This design was run with a modified .lib file in place of the original IHP SG13G2 PDK's. Gate delays, capacitances and power were changed (see the excerpt below), so these are not the results of the original IHP SG13G2. The PDK's .lef, .gds and wire RC files are unchanged.

## src/rtl/sram_arbiter_if.sv

```systemverilog
`default_nettype none
`timescale 1ns/1ps
// ============================================================================
// Module      : sram_arbiter_if
// Description : Fetch-port and load/store-port handshake bundle between the
//               pipeline (master side) and the SRAM arbiter (slave side).
// Revision    : 1.0 - initial release
// ============================================================================
interface sram_arbiter_if;
    // Fetch port (IF stage)
    logic        if_req;
    logic [31:0] if_addr;
    logic [31:0] if_rdata;
    logic        if_ack;
    // Load/store port (MEM stage)
    logic        mem_req;
    logic        mem_we;
    logic [3:0]  mem_sel;
    logic [31:0] mem_addr;
    logic [31:0] mem_wdata;
    logic [31:0] mem_rdata;
    logic        mem_ack;

    modport master (
        output if_req, if_addr,
        output mem_req, mem_we, mem_sel, mem_addr, mem_wdata,
        input  if_rdata, if_ack, mem_rdata, mem_ack
    );

    modport slave (
        input  if_req, if_addr,
        input  mem_req, mem_we, mem_sel, mem_addr, mem_wdata,
        output if_rdata, if_ack, mem_rdata, mem_ack
    );
endinterface
`default_nettype wire

```

## src/rtl/sram_arbiter.sv

```systemverilog
`default_nettype none
`timescale 1ns/1ps
// ============================================================================
// Module      : sram_arbiter
// Description : Shares one single-port SRAM between the fetch port and the
//               load/store port. Each access holds the SRAM for WAIT_CYCLES
//               clocks, then returns data and a one-cycle ack to its owner.
//               Under contention the grant alternates between the ports.
// Revision    : 1.0 - initial release
// ============================================================================
module sram_arbiter #(
    parameter int WAIT_CYCLES = 1
) (
    input  wire logic        clk,
    input  wire logic        rst,            // asynchronous, active low
    sram_arbiter_if.slave    bus,
    output logic             sram_ce_o,
    output logic             sram_we_o,
    output logic [3:0]       sram_sel_o,
    output logic [31:0]      sram_addr_o,
    output logic [31:0]      sram_wdata_o,
    input  wire logic [31:0] sram_rdata_i,
    output logic             stallreq_if_o,
    output logic             stallreq_mem_o,
    output logic [1:0]       grant_o
);

    // Counter value on the edge that completes an access
    localparam logic [3:0] C_LAST_CNT   = 4'(WAIT_CYCLES - 1);
    localparam logic [1:0] C_GRANT_NONE = 2'b00;
    localparam logic [1:0] C_GRANT_IF   = 2'b01;
    localparam logic [1:0] C_GRANT_MEM  = 2'b10;

    typedef enum logic [1:0] {
        S_IDLE    = 2'd0,
        S_IF_ACC  = 2'd1,
        S_MEM_ACC = 2'd2
    } state_t;

    state_t      r_state;
    state_t      w_state_nxt;
    logic [3:0]  r_cnt;
    logic        r_last_mem;
    logic        r_if_ack;
    logic        r_mem_ack;
    logic [31:0] r_if_rdata;
    logic [31:0] r_mem_rdata;
    logic        r_ce;
    logic        r_we;
    logic [3:0]  r_sel;
    logic [31:0] r_addr;
    logic [31:0] r_wdata;
    logic [1:0]  r_grant;

    logic        w_req_if;
    logic        w_req_mem;
    logic        w_grant_if;
    logic        w_grant_mem;
    logic        w_done;

    // A requester acked this cycle is still holding req high; mask it so it
    // is not granted a second time.
    assign w_req_if  = bus.if_req  & ~r_if_ack;
    assign w_req_mem = bus.mem_req & ~r_mem_ack;
    assign w_done    = (r_cnt == C_LAST_CNT);

    // State register
    always_ff @(posedge clk or negedge rst) begin
        if (!rst) begin
            r_state <= S_IDLE;
        end else begin
            r_state <= w_state_nxt;
        end
    end

    // Arbitration and next-state: MEM has priority unless it won last time
    always_comb begin
        w_state_nxt = r_state;
        w_grant_if  = 1'b0;
        w_grant_mem = 1'b0;
        case (r_state)
            S_IDLE: begin
                if (w_req_mem && (!w_req_if || !r_last_mem)) begin
                    w_state_nxt = S_MEM_ACC;
                    w_grant_mem = 1'b1;
                end else if (w_req_if) begin
                    w_state_nxt = S_IF_ACC;
                    w_grant_if  = 1'b1;
                end
            end
            S_IF_ACC, S_MEM_ACC: begin
                if (w_done) begin
                    w_state_nxt = S_IDLE;
                end
            end
            default: w_state_nxt = S_IDLE;
        endcase
    end

    // Access datapath: latch request on grant, count wait cycles, complete
    always_ff @(posedge clk or negedge rst) begin
        if (!rst) begin
            r_cnt       <= 4'd0;
            r_last_mem  <= 1'b0;
            r_if_ack    <= 1'b0;
            r_mem_ack   <= 1'b0;
            r_if_rdata  <= 32'd0;
            r_mem_rdata <= 32'd0;
            r_ce        <= 1'b0;
            r_we        <= 1'b0;
            r_sel       <= 4'd0;
            r_addr      <= 32'd0;
            r_wdata     <= 32'd0;
            r_grant     <= C_GRANT_NONE;
        end else begin
            r_if_ack  <= 1'b0;
            r_mem_ack <= 1'b0;
            if (w_grant_mem) begin
                r_addr     <= bus.mem_addr;
                r_we       <= bus.mem_we;
                r_sel      <= bus.mem_sel;
                r_wdata    <= bus.mem_wdata;
                r_ce       <= 1'b1;
                r_grant    <= C_GRANT_MEM;
                r_cnt      <= 4'd0;
                r_last_mem <= 1'b1;
            end else if (w_grant_if) begin
                // Fetches are always full-word reads
                r_addr     <= bus.if_addr;
                r_we       <= 1'b0;
                r_sel      <= 4'b1111;
                r_ce       <= 1'b1;
                r_grant    <= C_GRANT_IF;
                r_cnt      <= 4'd0;
                r_last_mem <= 1'b0;
            end else if (r_state != S_IDLE) begin
                r_cnt <= r_cnt + 4'd1;
                if (w_done) begin
                    r_ce    <= 1'b0;
                    r_we    <= 1'b0;
                    r_grant <= C_GRANT_NONE;
                    if (r_state == S_IF_ACC) begin
                        r_if_rdata <= sram_rdata_i;
                        r_if_ack   <= 1'b1;
                    end else begin
                        // A store leaves the last load result in place
                        if (!r_we) begin
                            r_mem_rdata <= sram_rdata_i;
                        end
                        r_mem_ack <= 1'b1;
                    end
                end
            end
        end
    end

    assign bus.if_rdata   = r_if_rdata;
    assign bus.if_ack     = r_if_ack;
    assign bus.mem_rdata  = r_mem_rdata;
    assign bus.mem_ack    = r_mem_ack;
    assign sram_ce_o      = r_ce;
    assign sram_we_o      = r_we;
    assign sram_sel_o     = r_sel;
    assign sram_addr_o    = r_addr;
    assign sram_wdata_o   = r_wdata;
    assign grant_o        = r_grant;
    assign stallreq_if_o  = bus.if_req  & ~r_if_ack;
    assign stallreq_mem_o = bus.mem_req & ~r_mem_ack;

endmodule
`default_nettype wire

```

## src/flat_wrapper.sv

```systemverilog
// flat-port wrapper written by rule: the top's interface ports become plain ports
module sram_arbiter_flat 
#(
    parameter int WAIT_CYCLES = 1
)
  (clk, rst, sram_ce_o, sram_we_o, sram_sel_o, sram_addr_o, sram_wdata_o, sram_rdata_i, stallreq_if_o, stallreq_mem_o, grant_o, bus_if_req, bus_if_addr, bus_mem_req, bus_mem_we, bus_mem_sel, bus_mem_addr, bus_mem_wdata, bus_if_rdata, bus_if_ack, bus_mem_rdata, bus_mem_ack);
  sram_arbiter_if bus_i ();
  input  wire logic clk;
  input  wire logic rst;
  output logic sram_ce_o;
  output logic sram_we_o;
  output logic [3:0] sram_sel_o;
  output logic [31:0] sram_addr_o;
  output logic [31:0] sram_wdata_o;
  input  wire logic [31:0] sram_rdata_i;
  output logic stallreq_if_o;
  output logic stallreq_mem_o;
  output logic [1:0] grant_o;
  input wire logic [$bits(bus_i.if_req)-1:0] bus_if_req;
  input wire logic [$bits(bus_i.if_addr)-1:0] bus_if_addr;
  input wire logic [$bits(bus_i.mem_req)-1:0] bus_mem_req;
  input wire logic [$bits(bus_i.mem_we)-1:0] bus_mem_we;
  input wire logic [$bits(bus_i.mem_sel)-1:0] bus_mem_sel;
  input wire logic [$bits(bus_i.mem_addr)-1:0] bus_mem_addr;
  input wire logic [$bits(bus_i.mem_wdata)-1:0] bus_mem_wdata;
  output wire logic [$bits(bus_i.if_rdata)-1:0] bus_if_rdata;
  output wire logic [$bits(bus_i.if_ack)-1:0] bus_if_ack;
  output wire logic [$bits(bus_i.mem_rdata)-1:0] bus_mem_rdata;
  output wire logic [$bits(bus_i.mem_ack)-1:0] bus_mem_ack;
  assign bus_i.if_req = bus_if_req;
  assign bus_i.if_addr = bus_if_addr;
  assign bus_i.mem_req = bus_mem_req;
  assign bus_i.mem_we = bus_mem_we;
  assign bus_i.mem_sel = bus_mem_sel;
  assign bus_i.mem_addr = bus_mem_addr;
  assign bus_i.mem_wdata = bus_mem_wdata;
  assign bus_if_rdata = bus_i.if_rdata;
  assign bus_if_ack = bus_i.if_ack;
  assign bus_mem_rdata = bus_i.mem_rdata;
  assign bus_mem_ack = bus_i.mem_ack;
  sram_arbiter #(.WAIT_CYCLES(WAIT_CYCLES)) u_core (.clk(clk), .rst(rst), .bus(bus_i), .sram_ce_o(sram_ce_o), .sram_we_o(sram_we_o), .sram_sel_o(sram_sel_o), .sram_addr_o(sram_addr_o), .sram_wdata_o(sram_wdata_o), .sram_rdata_i(sram_rdata_i), .stallreq_if_o(stallreq_if_o), .stallreq_mem_o(stallreq_mem_o), .grant_o(grant_o));
endmodule
```

## config.mk

```make
export PLATFORM = ihp-sg13g2
export DESIGN_NAME = sram_arbiter_flat
export DESIGN_NICKNAME = d
export VERILOG_FILES = /design/src/rtl/sram_arbiter_if.sv /design/src/rtl/sram_arbiter.sv /design/src/flat_wrapper.sv
export SDC_FILE = /design/constraint.sdc
export NUM_CORES = 1
export LEC_CHECK = 0
export BUFFER_PORTS_ARGS = -buffer_cell sg13g2_buf_4
export CORE_MARGIN = 20
export CORE_UTILIZATION = 46
export DETAILED_ROUTE_END_ITERATION = 7
export LIB_FILES = /design/modified/sg13g2_stdcell_typ_1p20V_25C.lib
export PLACE_DENSITY = 0.79
export SLEW_MARGIN = 20
export SYNTH_ARGS = -nofsm -noshare
export SYNTH_HDL_FRONTEND = slang
export SYNTH_SLANG_ARGS = --single-unit
```

## constraint.sdc

```tcl
create_clock -name clk -period 1.7 [get_ports clk]
set_input_delay 0.34 -clock clk [delete_from_list [all_inputs] [get_ports clk]]
set_output_delay 0.34 -clock clk [all_outputs]
set_load 0.005 [all_outputs]
```

## ihp-sg13g2_excerpts/config.mk

```make
# From ihp-sg13g2/config.mk (excerpt)
# A value set with ?= is a default, which the design's own settings replace.
export DONT_USE_CELLS += \
sg13g2_lgcp_1 \
sg13g2_sighold \
sg13g2_slgcp_1 \
sg13g2_dfrbp_2
export CORE_MARGIN ?= 17.5
export PLACE_DENSITY ?= 0.65
export MIN_ROUTING_LAYER    ?= Metal2
export MAX_ROUTING_LAYER    ?= Metal5
```

## ihp-sg13g2_excerpts/tech.lef

```lef
# From ihp-sg13g2/lef/sg13g2_tech.lef (excerpt)
LAYER Metal2
  TYPE ROUTING ;
  DIRECTION VERTICAL ;
  PITCH 0.48 ;
  WIDTH 0.20 ;
END Metal2
LAYER Metal3
  TYPE ROUTING ;
  DIRECTION HORIZONTAL ;
  PITCH 0.42 ;
  WIDTH 0.20 ;
END Metal3
LAYER Metal4
  TYPE ROUTING ;
  DIRECTION VERTICAL ;
  PITCH 0.48 ;
  WIDTH 0.20 ;
END Metal4
LAYER Metal5
  TYPE ROUTING ;
  DIRECTION HORIZONTAL ;
  PITCH 0.42 ;
  WIDTH 0.20 ;
END Metal5
# From ihp-sg13g2/lef/sg13g2_stdcell.lef (excerpt)
SITE CoreSite
  CLASS CORE ;
  SIZE 0.48 BY 3.78 ;
END CoreSite
```

## ihp-sg13g2_excerpts/setRC.tcl

```tcl
# From ihp-sg13g2/setRC.tcl (excerpt)
# kohm/um and pF/um, for estimates until the routed wires are extracted.
set_layer_rc -layer Metal2 -resistance 2.53519E-03 -capacitance 1.69121E-04
set_layer_rc -layer Metal3 -resistance 1.54329E-03 -capacitance 1.82832E-04
set_layer_rc -layer Metal4 -resistance 6.31424E-04 -capacitance 1.66454E-04
set_layer_rc -layer Metal5 -resistance 6.84051E-04 -capacitance 8.57431E-05
set_wire_rc -signal -resistance 2.07259E-03 -capacitance 1.73072E-04
set_wire_rc -clock -resistance 2.48603E-03 -capacitance 1.44812E-04
```

## ihp-sg13g2_excerpts/modified/cells.lib

```liberty
/* modified .lib (not the original values) */
/* An excerpt, not the whole library; the values are the modified ones that the flow read. Cells:
   for some kinds of gate, the type with the most total area after synthesis of run 1. Some cells of
   the worst setup path after synthesis of run 1 are included. Some of that path's arcs have their
   delay table, with only the index points near the path's slews and loads. Where several tables fit
   an arc's edges, the slowest sets its delay; tables that set no delay on this path are left out.
   Further tables are examples, with their first few index points only. Other cells, attributes and
   tables are omitted. */
/* /design/modified/sg13g2_stdcell_typ_1p20V_25C.lib (modified) */
library (sg13g2_stdcell_typ_1p20V_25C) {
  delay_model : table_lookup;
  capacitive_load_unit (1,pf);
  leakage_power_unit : "1pW";
  time_unit : "1ns";
  voltage_unit : "1V";
  nom_voltage : 1.2;
  power_lut_template (POWER_7x7ds1) {
    variable_1 : input_transition_time;
    variable_2 : total_output_net_capacitance;
  }
  lu_table_template (TIMING_DELAY_7x7ds1) {
    variable_1 : input_net_transition;
    variable_2 : total_output_net_capacitance;
  }
  power_lut_template (passive_POWER_7x1ds1) {
    variable_1 : input_transition_time;
  }
  cell (sg13g2_a221oi_1) {
    area : 14.5152;
    cell_leakage_power : 262.041;
    pin (Y) {
      direction : "output";
      function : "!((A1*A2)+(B1*B2)+C1)";
      timing () {
        related_pin : "A2";
        timing_sense : negative_unate;
        timing_type : combinational;
        when : "(A1 * B1 * !B2 * !C1)";
        cell_rise (TIMING_DELAY_7x7ds1) {
          index_1 ("0.0186, 0.0966");
          index_2 ("0.001, 0.0234, 0.039");
          values ( \
            "0.0652416, 0.175053, 0.25053", \
            "0.0818884, 0.192392, 0.267982" \
          );
        }
      }
      internal_power () {
        related_pin : "C1";
        rise_power (POWER_7x7ds1) {
          index_1 ("0.0186, 0.0966");
          index_2 ("0.001, 0.0234");
          values ( \
            "0.00424936, 0.00460564", \
            "0.00408598, 0.00433315" \
          );
        }
      }
    }
    pin (A1) {
      direction : "input";
      capacitance : 0.00281822;
    }
    pin (A2) {
      direction : "input";
      capacitance : 0.00285235;
    }
    pin (B1) {
      direction : "input";
      capacitance : 0.0027783;
    }
    pin (B2) {
      direction : "input";
      capacitance : 0.00286956;
    }
    pin (C1) {
      direction : "input";
      capacitance : 0.0027131;
    }
  }
  cell (sg13g2_and3_1) {
    area : 12.7008;
    cell_leakage_power : 205.327;
    pin (X) {
      direction : "output";
      function : "(A*B*C)";
      timing () {
        related_pin : "B";
        timing_sense : positive_unate;
        timing_type : combinational;
        cell_fall (TIMING_DELAY_7x7ds1) {
          index_1 ("0.0186, 0.0966");
          index_2 ("0.001, 0.0234");
          values ( \
            "0.0361117, 0.067815", \
            "0.0563739, 0.0886534" \
          );
        }
      }
    }
    pin (A) {
      direction : "input";
      capacitance : 0.00225679;
    }
    pin (B) {
      direction : "input";
      capacitance : 0.00223782;
    }
    pin (C) {
      direction : "input";
      capacitance : 0.00224501;
    }
  }
  cell (sg13g2_buf_16) {
    area : 45.36;
    cell_leakage_power : 2133.5;
    pin (X) {
      direction : "output";
      function : "A";
    }
    pin (A) {
      direction : "input";
      capacitance : 0.0158564;
    }
  }
  cell (sg13g2_buf_8) {
    area : 23.5872;
    pin (X) {
      direction : "output";
      function : "A";
      timing () {
        related_pin : "A";
        timing_sense : positive_unate;
        timing_type : combinational;
        cell_fall (TIMING_DELAY_7x7ds1) {
          index_1 ("0.0186, 0.0966");
          index_2 ("0.001, 0.1872");
          values ( \
            "0.0548455, 0.111868", \
            "0.0871723, 0.145247" \
          );
        }
      }
    }
    pin (A) {
      direction : "input";
      capacitance : 0.00796618;
    }
  }
  cell (sg13g2_dfrbpq_1) {
    area : 48.9888;
    cell_leakage_power : 673.881;
    pin (Q) {
      direction : "output";
      function : "IQ";
      timing () {
        related_pin : "CLK";
        timing_sense : non_unate;
        timing_type : rising_edge;
        cell_rise (TIMING_DELAY_7x7ds1) {
          index_1 ("0.0186, 0.0966, 0.174");
          index_2 ("0.001, 0.0234, 0.039");
          values ( \
            "0.103166, 0.146227, 0.174816", \
            "0.127963, 0.171403, 0.200068", \
            "0.144904, 0.188265, 0.216923" \
          );
        }
      }
    }
    pin (CLK) {
      direction : "input";
      capacitance : 0.00307434;
      internal_power () {
        rise_power (passive_POWER_7x1ds1) {
          index_1 ("0.0186, 0.0966, 0.174");
          values ( \
            "0.0154655, 0.0149247, 0.0149617" \
          );
        }
      }
    }
    pin (D) {
      direction : "input";
      capacitance : 0.00157578;
    }
    pin (RESET_B) {
      direction : "input";
      capacitance : 0.00564619;
    }
    ff (IQ,IQN) {
      clear : "RESET_B'";
      clocked_on : "CLK";
      next_state : "D";
    }
  }
  cell (sg13g2_inv_1) {
    area : 5.4432;
    cell_leakage_power : 115.296;
    pin (Y) {
      direction : "output";
      function : "!(A)";
      timing () {
        related_pin : "A";
        timing_sense : negative_unate;
        timing_type : combinational;
        cell_rise (TIMING_DELAY_7x7ds1) {
          index_1 ("0.0186, 0.0966");
          index_2 ("0.001, 0.0234");
          values ( \
            "0.0119275, 0.0492402", \
            "0.0231034, 0.0738798" \
          );
        }
      }
    }
    pin (A) {
      direction : "input";
      capacitance : 0.0025807;
    }
  }
  cell (sg13g2_mux2_1) {
    area : 18.144;
    cell_leakage_power : 261.119;
    pin (X) {
      direction : "output";
      function : "(!S*A0)+(S*A1)";
      timing () {
        related_pin : "A0";
        timing_sense : positive_unate;
        timing_type : combinational;
        cell_rise (TIMING_DELAY_7x7ds1) {
          index_1 ("0.0186, 0.0966, 0.174");
          index_2 ("0.001, 0.0234, 0.039");
          values ( \
            "0.0645429, 0.122237, 0.158501", \
            "0.0935559, 0.151521, 0.187865", \
            "0.113299, 0.171994, 0.208454" \
          );
        }
      }
      internal_power () {
        related_pin : "S";
        rise_power (POWER_7x7ds1) {
          index_1 ("0.0186, 0.0966");
          index_2 ("0.001, 0.0234, 0.039");
          values ( \
            "0.0107106, 0.0111597, 0.0111921", \
            "0.0106028, 0.0110291, 0.0110981" \
          );
        }
      }
    }
    pin (A0) {
      direction : "input";
      capacitance : 0.00297519;
    }
    pin (A1) {
      direction : "input";
      capacitance : 0.00308653;
    }
    pin (S) {
      direction : "input";
      capacitance : 0.00540383;
    }
  }
  cell (sg13g2_nand2_1) {
    area : 7.2576;
    cell_leakage_power : 114.556;
    pin (Y) {
      direction : "output";
      function : "!(A*B)";
    }
    pin (A) {
      direction : "input";
      capacitance : 0.00279935;
    }
    pin (B) {
      direction : "input";
      capacitance : 0.00288878;
    }
  }
  cell (sg13g2_nand2b_1) {
    area : 9.072;
    pin (Y) {
      direction : "output";
      function : "!(!A_N*B)";
      timing () {
        related_pin : "B";
        timing_sense : negative_unate;
        timing_type : combinational;
        cell_fall (TIMING_DELAY_7x7ds1) {
          index_1 ("0.0186, 0.0966");
          index_2 ("0.001, 0.0234");
          values ( \
            "0.0208205, 0.0728783", \
            "0.033643, 0.0923813" \
          );
        }
      }
    }
    pin (A_N) {
      direction : "input";
      capacitance : 0.00217491;
    }
    pin (B) {
      direction : "input";
      capacitance : 0.00293461;
    }
  }
  cell (sg13g2_nor2_1) {
    area : 7.2576;
    cell_leakage_power : 156.725;
    pin (Y) {
      direction : "output";
      function : "!(A+B)";
      timing () {
        related_pin : "A";
        timing_sense : negative_unate;
        timing_type : combinational;
        cell_rise (TIMING_DELAY_7x7ds1) {
          index_1 ("0.0186, 0.0966");
          index_2 ("0.001, 0.0234, 0.039");
          values ( \
            "0.0377531, 0.155625, 0.236426", \
            "0.0590495, 0.183636, 0.264709" \
          );
        }
      }
    }
    pin (A) {
      direction : "input";
      capacitance : 0.00322312;
    }
    pin (B) {
      direction : "input";
      capacitance : 0.0030942;
    }
  }
  cell (sg13g2_o21ai_1) {
    area : 9.072;
    cell_leakage_power : 130.439;
    pin (Y) {
      direction : "output";
      function : "!((A1+A2)*B1)";
      timing () {
        related_pin : "A1";
        timing_sense : negative_unate;
        timing_type : combinational;
        cell_rise (TIMING_DELAY_7x7ds1) {
          index_1 ("0.0186, 0.0966, 0.174");
          index_2 ("0.001, 0.0234");
          values ( \
            "0.0574837, 0.192319", \
            "0.0819995, 0.220188", \
            "0.0979402, 0.244038" \
          );
        }
      }
    }
    pin (A1) {
      direction : "input";
      capacitance : 0.00310183;
    }
    pin (A2) {
      direction : "input";
      capacitance : 0.00307335;
    }
    pin (B1) {
      direction : "input";
      capacitance : 0.00295286;
    }
  }
  cell (sg13g2_or2_1) {
    area : 9.072;
    cell_leakage_power : 173.491;
    pin (X) {
      direction : "output";
      function : "(A+B)";
      timing () {
        related_pin : "A";
        timing_sense : positive_unate;
        timing_type : combinational;
        cell_rise (TIMING_DELAY_7x7ds1) {
          index_1 ("0.0186, 0.0966, 0.174");
          index_2 ("0.001, 0.0234, 0.039");
          values ( \
            "0.0434024, 0.0942026, 0.127646", \
            "0.0720184, 0.123222, 0.156706", \
            "0.0904727, 0.142345, 0.175798" \
          );
        }
      }
    }
    pin (A) {
      direction : "input";
      capacitance : 0.00229594;
    }
    pin (B) {
      direction : "input";
      capacitance : 0.00213632;
    }
  }
  cell (sg13g2_xor2_1) {
    area : 14.5152;
    cell_leakage_power : 275.377;
    pin (X) {
      direction : "output";
      function : "(A^B)";
      timing () {
        related_pin : "A";
        timing_sense : non_unate;
        timing_type : combinational;
        cell_rise (TIMING_DELAY_7x7ds1) {
          index_1 ("0.0186, 0.0966");
          index_2 ("0.001, 0.0234");
          values ( \
            "0.0487427, 0.158254", \
            "0.0724919, 0.185727" \
          );
        }
      }
    }
    pin (A) {
      direction : "input";
      capacitance : 0.00551546;
    }
    pin (B) {
      direction : "input";
      capacitance : 0.00493019;
    }
  }
}
```

(results with the modified .lib)
# Use of the excerpt's cells after synthesis of run 1
# synth_cells_by_type
cell_type	n	total_area_um2
dfrbpq_1	145	7103.4
mux2_1	94	1705.5
a221oi_1	32	464.5
inv_1	72	391.9
buf_16	8	362.9
nor2_1	42	304.8
o21ai_1	8	72.6
nand2_1	8	58.1
buf_8	2	47.2
nand2b_1	2	18.1
or2_1	2	18.1
xor2_1	1	14.5
and3_1	1	12.7
types not in the excerpt (16)	45	506.2
total	462	11080.5

# Worst setup path after synthesis of run 1, arc by arc
# Ideal clock, no wire load.
# synth_launch
path_kind	input to register
port_arrival_ns	0.3400
# synth_arcs
cell_type	pins	edges	in_slew_ns	fanout	load_cap_pF	cell_delay_ns
nand2b_1	B->Y	rise->fall	0.0000	3	0.0077	0.0329
inv_1	A->Y	fall->rise	0.0324	4	0.0140	0.0370
nand2_1	B->Y	rise->fall	0.0384	3	0.0078	0.0387
and3_1	B->X	fall->fall	0.0323	1	0.0024	0.0417
buf_2	A->X	fall->fall	0.0116	6	0.0210	0.0736
buf_8	A->X	fall->fall	0.0387	10	0.0506	0.0784
buf_2	A->X	fall->fall	0.0303	10	0.0281	0.0896
a221oi_1	A2->Y	fall->rise	0.0479	1	0.0016	0.0743
# synth_capture
t_arrival_ns	0.8062
required_time_ns	1.6173
path_slack_ns	0.8112

(results with the modified .lib)
==> impl_metrics.json, run 1 <==
{
  "yosysSeqAreaShare_pct": 64.1,
  "cts_setup_buffers": 0,
  "cp_num_buf_inv": 2,
  "yosysUniqueCellTypes": 29,
  "synth_xor_area_share_pct": 0.131,
  "drv_fanout": 1,
  "synth.most_common_cell": "dfrbpq_1",
  "clockRootBuffer": "buf_8",
  "grt_use_total_pct": 9.44,
  "synth.area.top_cells": "dfrbpq_1 (64%), mux2_1 (15%), a221oi_1 (4.2%)",
  "hold_path_class": "in2reg",
  "fin_crit_ns": 1.13,
  "powerDensity_nw_per_um2": 1260,
  "fin_skew_ns": 0.00420,
  "slew_headroom_pct": 85.7,
  "crit_family": "simple AND/OR/NAND/NOR gates",
  "path_cells": "nor4_2 > nand3b_1 > buf_1 > buf_2 > mux2_1",
  "final_max_slew_viol_count": 0,
  "synthCells": 462,
  "vdd.ir_drop.worst_v": 0.0115,
  "yosys.area.top_type": "dfrbpq_1",
  "critical_path_peak_fanout": 8,
  "grtUsagemetal4_pct": 0.174,
  "routed_via_density": 5.55,
  "drc": 0,
  "drive_gt1_share_pct": 42.7,
  "clk_pin_slew_ns": 0.02,
  "hold_buffers": 0,
  "clock_path_buffers": 3,
  "clk_latency_ns": 0.30,
  "postSynthAreaPerCell_um2": 24.0,
  "cts_resized": 0,
  "crit_path_max_incr_delay_ns": 0.23,
  "criticalPathCategory": "reg2reg",
  "yosysWarnings": 1,
  "cts_tree": "built",
  "syn_to_final_growth_pct": 49.9,
  "placementRows": 40,
  "seqCellArea_um2": 7100,
  "io_buffers": 276,
  "grt_overflow": 0,
  "start_util_pct": 47.3,
  "yosys_most_used_dff": "dfrbpq_1",
  "cts_sinks": 145,
  "crit_arrival_ns": 1.35,
  "firstDrtPassIters": 4,
  "worstMarginPinSlew_ns": 0.359,
  "syn_nets": 599,
  "hold_viol": 0,
  "synth_common_cells": "dfrbpq_1 (145), mux2_1 (94), inv_1 (72)",
  "hpwl_um": 22200,
  "cp-end-kind": "flip-flop",
  "synthSimpleGateAreaFrac_pct": 5.21,
  "use_metal3_pct": 15.7,
  "synth_comb_area_leader": "multiplexers",
  "cp-start-kind": "flip-flop",
  "maxCapViolations": 0,
  "slowest_stage": "nand3b_1",
  "via_count": 4590,
  "tns_ns": 0,
  "grt_pass1_vias": 5149,
  "fp.dieH_um": 195,
  "synth_top_cell_area_share_pct": 64.1,
  "synthMuxAreaShare_pct": 15.8,
  "synth_seq_cells": 145,
  "grt_first_pass_wirelength_um": 40300,
  "finalCritPeriodShare_pct": 66.5,
  "antenna_found_initial": 0,
  "nFillCells": 946,
  "rsz0062_at_grt": "no",
  "grtUsagemetal2_pct": 22.7,
  "status": "finished, violations left",
  "num_tap_cells": 0,
  "post_drt_wl_per_cell_um": 32.5,
  "ant_nets": 0,
  "grt_max_degree": 17,
  "die_w_um": 195,
  "violations": "max-fanout violations",
  "syn-cell-area_um2": 11100,
  "grt.busiest_layer": "Metal2",
  "die_area_um2": 38100,
  "ioPinCount": 277,
  "wirelength_um": 26900,
  "max_freq_ghz": 0.884,
  "tritoncts.num_buffers": 49,
  "fin_nets": 951,
  "core_area_um2": 23400,
  "gp_congestion": 0.646,
  "cts_max_level": 5,
  "synth_compound_area_share_pct": 5.83,
  "p_total_mw": 20.9,
  "p_leak_nw": 779,
  "setup_violations": 0,
  "drt_first_iter_violations": 265,
  "worstPathRequired_ns": 1.92,
  "num_antenna_cells": 0,
  "multi_input_area_um2": 2980
}
## final timing paths
check / startpoint / end / slack, ns / depth (start not counted)
min in group asynchronous: rst / u_core.sram_we_o / 0.20 / 1
setup / recovery: u_core.r_cnt[0] / u_core.bus.if_rdata[30] / 0.57 / 5
hold reg to reg: u_core.grant_o[1] / u_core.grant_o[1] / 0.18 / 2
setup reg to reg: u_core.r_cnt[0] / u_core.bus.if_rdata[30] / 0.57 / 5
hold / removal: bus_mem_sel[0] / u_core.sram_sel_o[0] / 0.15 / 3
max in group asynchronous: rst / u_core.bus.mem_rdata[30] / 1.01 / 4
## kinds of logic (layout without fill, tap and decap cells)
family	after synthesis	in the layout
buffers and inverters	100	465
DFF	145	145
AOI/OAI and AO/OA	51	51
xor gates and xnor gates	1	1
muxes	96	96
and+or+nand+nor	69	69
## flip-flops by register name, summed over array words and instances, names as in the netlist
signal,flops
u_core.sram_sel_o,4
u_core.sram_ce_o,1
u_core.bus.mem_rdata,32
u_core.bus.if_ack,1
u_core.sram_wdata_o,32
u_core.r_last_mem,1
u_core.grant_o,2
u_core.r_cnt,4
u_core.bus.if_rdata,32
u_core.sram_we_o,1
u_core.sram_addr_o,32
u_core.r_state,2
u_core.bus.mem_ack,1
## metrics by stage
step / hold slack (ns) / setup WS [ns] / cell area, µm² / instances / util, %
floorplan: 0.168 / 0.811 / 11100 / 462 / -
finish: 0.145 / 0.569 / 16600 / 827 / 70.8
global placement: 0.175 / 0.509 / 14900 / 763 / 63.5
global route: 0.122 / 0.460 / 16600 / 827 / 70.8
CTS: 0.124 / 0.558 / 16600 / 827 / 70.8
detailed placement: 0.176 / 0.463 / 14900 / 763 / 63.5
## worst reg2reg max path, delay by kind of cell, from the launching register on
family / cells / stage delay (ns)
muxes: 1 / 0.12
DFF: 1 / 0.15
buffers and inverters: 2 / 0.32
and+or+nand+nor: 2 / 0.45
## metal layers
metal   routed length, µm  up-vias
Metal5                  0        -
Metal4                527        0
Metal2              13600     2121
Metal1                  -     2399
Metal3              12700       70
## cell type report
type | instances | share of cell area, %
clock buffer | 64 | 10.4
multi-input combinational | 217 | 18.0
inverter | 72 | 2.36
timing repair buffer | 329 | 26.5
sequential | 145 | 42.8
## placed cells by master (no fill, tap or decap), drive strengths merged
cell,count
buf,393
dfrbpq,145
mux2,96
inv,72
nor2,44
a221oi,32
nand2,8
a21oi,8
o21ai,8
nand3,4
nand2b,3
or2,2
nor3,2
a21o,2
nor4,1
and2,1
nand3b,1
and3,1
xor2,1
or4,1
a22oi,1
or3,1
## power breakdown
part | internal [mW] | switching (mW)
Sequential | 9.69 | 0.675
Clock | 4.15 | 1.22
Combinational | 3.61 | 1.58
Total | 17.5 | 3.48
Power figures use the tool's default switching activity.
==> inputs of run 2 (changes only) <==
ABC_AREA = 1   (was unset)
PLACE_DENSITY = 0.78   (was 0.79)
clock period = 1.13 ns   (was 1.7 ns; I/O delays follow)
(results with the modified .lib)
==> run 2 against run 1 <==
The run still ends with max-fanout violations unresolved. Combinational power increased by 56%. Worst setup slack got worse by 0.29 ns. Non-clock buffer count increased by 38. Clock skew about the same.
==> impl_metrics.json, run 2 <==
{
  "final_common_cell": "nand2_1",
  "rsz0062_at_grt": "no",
  "critPathLaunch": "u_core.bus.if_ack",
  "status": "finished, violations left",
  "core_area_um2": 26000,
  "antenna_found_initial": 0,
  "fin_nets": 1298,
  "drive_gt1_share_pct": 31.2,
  "post_drt_wl_per_cell_um": 26.5,
  "slowest_stage": "dfrbpq_1",
  "wl_metal2_um": 16600,
  "yosys_most_used_dff": "dfrbpq_1",
  "min_from": "sram_rdata_i[21]",
  "worstPathRequired_ns": 0.90,
  "fin_crit_ns": 0.851,
  "vdd.ir_drop.worst_v": 0.0312,
  "yosysWarnings": 1,
  "synth.most_common_cell": "nand2_1",
  "metal3_wirelength_um": 13700,
  "max_freq_ghz": 1.18,
  "crit_path_max_incr_delay_ns": 0.14,
  "num_tap_cells": 0,
  "syn_nets": 927,
  "clockRootBuffer": "buf_8",
  "synth_seq_cells": 145,
  "nFillCells": 1252,
  "routed_via_density": 5.29,
  "yosysUniqueCellTypes": 18,
  "hold_viol": 0,
  "num_antenna_cells": 0,
  "fin_hold_ws_ns": 0.0316,
  "path_cells": "inv_1 > nand2_1 > inv_1 > buf_4",
  "syn_to_final_growth_pct": 45.3,
  "drc": 0,
  "setup_violations": 0,
  "synth_top_cell_area_share_pct": 57.3,
  "ioPinCount": 277,
  "tritoncts.num_buffers": 49,
  "fin_skew_ns": 0.00438,
  "cts_sinks": 145,
  "drv_fanout": 1,
  "postSynthAreaPerCell_um2": 15.7,
  "synthCells": 790,
  "hold_path_class": "in2reg",
  "yosys.area.top_type": "dfrbpq_1",
  "clk_latency_ns": 0.31,
  "ant_nets": 0,
  "cp-start-kind": "flip-flop",
  "multi_input_area_um2": 3810,
  "crit_arrival_ns": 0.62,
  "die_area_um2": 41700,
  "r2r-start": "u_core.r_state[1]",
  "hpwl_um": 25200,
  "tns_ns": 0,
  "io_buffers": 276,
  "grt_pass1_vias": 6556,
  "cp_num_buf_inv": 3,
  "syn-cell-area_um2": 12400,
  "finalCritPeriodShare_pct": 75.3,
  "hold_buffers": 0,
  "drt_first_iter_violations": 323,
  "via_count": 6215,
  "seqCellArea_um2": 7100,
  "placementRows": 42,
  "die_w_um": 204,
  "layout_common_cells": "nand2_1 (329), buf_4 (291), dfrbpq_1 (145)",
  "path_common_cell": "inv_1",
  "clock_path_buffers": 3,
  "cts_tree": "built",
  "violations": "max-fanout violations",
  "grt_max_degree": 17,
  "cts_max_level": 5,
  "critical_path_peak_fanout": 3,
  "p_total_mw": 31.7,
  "worstMarginPinSlew_ns": 0.215,
  "fp.dieH_um": 204,
  "slew_headroom_pct": 91.4,
  "powerDensity_nw_per_um2": 1760,
  "cts_setup_buffers": 0,
  "firstDrtPassIters": 4,
  "maxCapViolations": 0,
  "fin_util_pct": 69.3,
  "wirelength_um": 31100,
  "cts_resized": 0,
  "crit_family": "flip-flops",
  "grt_first_pass_wirelength_um": 46800,
  "synth.area.top_cells": "dfrbpq_1 (57%), nand2_1 (19%), nand3_1 (5.5%)",
  "criticalPathCategory": "reg2out",
  "start_util_pct": 47.7,
  "final_max_slew_viol_count": 0,
  "clk_pin_slew_ns": 0.02,
  "grt_overflow": 0,
  "yosysSeqAreaShare_pct": 57.3,
  "wl_metal4_um": 765,
  "cp-end-kind": "primary output",
  "grt_use_total_pct": 9.97,
  "p_leak_nw": 840,
  "synth_common_cells": "nand2_1 (329), dfrbpq_1 (145), inv_1 (112)",
  "gp_congestion": 0.584
}
-- run 2: cells by family (layout without fill, tap and decap cells) --
| group | count (synthesis) | in the layout | share of synthesized area, % |
|---|---|---|---|
| AND/OR/NAND/NOR | 441 | 441 | 27.9 |
| buffers and inverters | 167 | 551 | 12.0 |
| flip-flops | 145 | 145 | 57.3 |
| AO/OA/AOI/OAI | 36 | 36 | 2.66 |
| XOR/XNOR | 1 | 1 | 0.117 |
-- run 2: power by group --
group          switching, mW  internal [mW]
clock network           1.88           6.25
logic                   3.29           4.81
registers              0.882           14.6
-- run 2: path summary, 6_finish.rpt --
kind | cells past startpoint | slack [ns] | end
min in group asynchronous | 1 | 0.10 | u_core.bus.mem_rdata[5]
worst min register to register | 2 | 0.17 | u_core.bus.mem_rdata[2]
worst max register to register | 7 | 0.32 | u_core.sram_wdata_o[9]
max in group asynchronous | 3 | 0.66 | u_core.sram_addr_o[11]
worst min-delay path | 3 | 0.03 | u_core.bus.if_rdata[21]
worst max-delay path | 4 | 0.28 | stallreq_if_o
-- run 2: worst reg2reg max path: cells and delay by family (launching register included) --
kind / cells / stage delay [ns]
AND/OR/NAND/NOR: 2 / 0.18
flip-flops: 1 / 0.12
AO/OA/AOI/OAI: 1 / 0.10
buffers and inverters: 4 / 0.32
-- run 2: stage by stage --
stage          std cells  setup WS [ns]  instance area (µm²)
5_1_grt             1174          0.216                18000
3_3_place_gp        1110          0.222                16300
4_1_cts             1174          0.256                18000
2_1_floorplan        790          0.422                12400
3_5_place_dp        1110          0.160                16300
6_report            1174          0.279                18000
-- run 2: cell type report --
type,count,share of cell area [%]
multi-input combinational,478,21.1
timing repair buffer,367,26.1
clock buffer,64,9.56
inverter,120,3.75
sequential,145,39.4
-- run 2: layer usage --
metal | track usage, % | part of all wire (%) | vias to the layer above
Metal5 | 0 | 0 | -
Metal4 | 0 | 2.5 | 0
Metal3 | 15.7 | 44 | 108
Metal2 | 25.2 | 53 | 2805
Metal1 | - | - | 3302
==> inputs of run 3 (changes only) <==
clock period = 0.8 ns   (was 1.13 ns; I/O delays follow)
(results with the modified .lib)
==> run 3 against run 2 <==
The flow still finishes with violations (max-fanout violations). Routed wire length rose by 13%. Non-clock buffer count rose by 109. Worst setup slack got worse by 0.25 ns. Largest cell class unchanged. Critical endpoint is now stallreq_mem_o. Register-to-register slack got worse by 0.28 ns. Sequential cell count did not move. Clock power rose by 42%. Via count rose by 10%. Highest routed layer unchanged. Count of clock-buffer cells in the layout did not move. Critical path depth rose by 1. Core utilization rose by 7.9 points. First-iteration DRC count rose by 5.6%.
==> impl_metrics.json, run 3 (synthesis results as in run 2) <==
{
  "tns_ns": 0,
  "clock_path_buffers": 3,
  "finalCritPeriodShare_pct": 95.8,
  "routed_via_density": 5.35,
  "maxCapViolations": 0,
  "syn_to_final_growth_pct": 61.8,
  "cp-end-kind": "primary output",
  "cts_tree": "built",
  "cts_sinks": 145,
  "num_antenna_cells": 0,
  "core_area_um2": 26000,
  "cts_max_level": 5,
  "io_buffers": 276,
  "rsz0062_at_grt": "yes",
  "post_drt_wl_per_cell_um": 27.5,
  "tritoncts.num_buffers": 49,
  "fp.dieH_um": 204,
  "crit_arrival_ns": 0.61,
  "drt_first_iter_violations": 341,
  "die_area_um2": 41700,
  "clockRootBuffer": "buf_8",
  "placementRows": 42,
  "hold_path_class": "in2reg",
  "antenna_found_initial": 0,
  "drv_fanout": 1,
  "clk_pin_slew_ns": 0.02,
  "worstPathRequired_ns": 0.64,
  "criticalPathCategory": "reg2out",
  "layout_common_cells": "nand2_1 (327), buf_4 (303), dfrbpq_1 (144)",
  "fin_crit_ns": 0.767,
  "status": "finished, violations left",
  "vdd.ir_drop.worst_v": 0.0502,
  "gp_congestion": 0.587,
  "drc": 0,
  "cp-start-kind": "flip-flop",
  "p_leak_nw": 794,
  "violations": "max-fanout violations",
  "hpwl_um": 25200,
  "start_util_pct": 47.7,
  "ioPinCount": 277,
  "grt_use_total_pct": 11.1,
  "hold_viol": 0,
  "die_w_um": 204,
  "fin_skew_ns": 0.00662,
  "worstMarginPinSlew_ns": 0.223,
  "final_common_cell": "nand2_1",
  "firstDrtPassIters": 4,
  "powerDensity_nw_per_um2": 2320,
  "setup_violations": 0,
  "fin_nets": 1407,
  "num_tap_cells": 0,
  "final_max_slew_viol_count": 0,
  "grt_first_pass_wirelength_um": 52700,
  "drive_gt1_share_pct": 31.6,
  "slew_headroom_pct": 91.1,
  "max_freq_ghz": 1.30,
  "grt_overflow": 0,
  "wirelength_um": 35300,
  "clk_latency_ns": 0.31,
  "post_dp_cell_area_um2": 16700,
  "critical_path_peak_fanout": 2,
  "via_count": 6864,
  "grt_pass1_vias": 7280,
  "grt_max_degree": 17,
  "fin_area_um2": 20100,
  "ant_nets": 0
}
-- run 3: power breakdown --
part	switching [mW]	internal, mW
clock network	2.67	8.82
logic	5.14	8.04
registers	1.34	20.6
total	9.15	37.4
-- run 3: routing by layer --
metal,GRT usage (%),routed length [µm]
Metal5,0,0
Metal4,0.560,1390
Metal3,16.6,14600
Metal2,28.8,19300
-- run 3: cell type report --
type | count | area, µm²
Clock buffer | 64 | 1720
Multi-Input combinational cell | 478 | 3820
Sequential cell | 145 | 7110
Fill cell | 1006 | 5920
Timing Repair Buffer | 476 | 6740
Inverter | 120 | 682
-- run 3: timing repair --
item / 4_1_cts / 5_1_grt
gates resized for setup: 5 / 20
setup buffers: 3 / 0
pin swaps: 0 / 2
endpoints found under the setup margin: 1 / 48
endpoints found under the hold margin: 121 / 0
hold buffers: 89 / 0
-- run 3: worst max-delay path: stages (launching register included) --
cell	delay (ns)
dfrbpq_1	0.12
inv_2	0.03
nand2_2	0.03
inv_4	0.02
buf_8	0.06
buf_8	0.05
-- run 3: metrics by stage --
| step | power [mW] | utilization (%) | instances | hold slack (ns) | setup slack (ns) |
|---|---|---|---|---|---|
| floorplan | 27.2 | - | 790 | 0.162 | 0.158 |
| global placement | 33.9 | 64.4 | 1126 | 0.168 | 0.0481 |
| detailed placement | 34.2 | 64.4 | 1127 | 0.171 | -0.0323 |
| CTS | 46.1 | 76.8 | 1283 | 0.000997 | 0.0113 |
| global route | 48.3 | 77.2 | 1283 | 0.00185 | -0.0132 |
| finish | 46.6 | 77.2 | 1283 | 0.0183 | 0.0333 |
-- run 3: worst paths after layout --
path / start / endpoint / slack [ns] / depth (start not counted)
min reg2reg: u_core.bus.mem_rdata[27] / u_core.bus.mem_rdata[27] / 0.17 / 2
max: u_core.bus.mem_ack / stallreq_mem_o / 0.03 / 5
min in group asynchronous: rst / u_core.sram_addr_o[7] / 0.05 / 1
max in group asynchronous: rst / u_core.sram_sel_o[1] / 0.28 / 5
min: bus_if_addr[0] / u_core.sram_addr_o[0] / 0.02 / 5
max reg2reg: u_core.bus.mem_ack / u_core.sram_addr_o[29] / 0.04 / 10
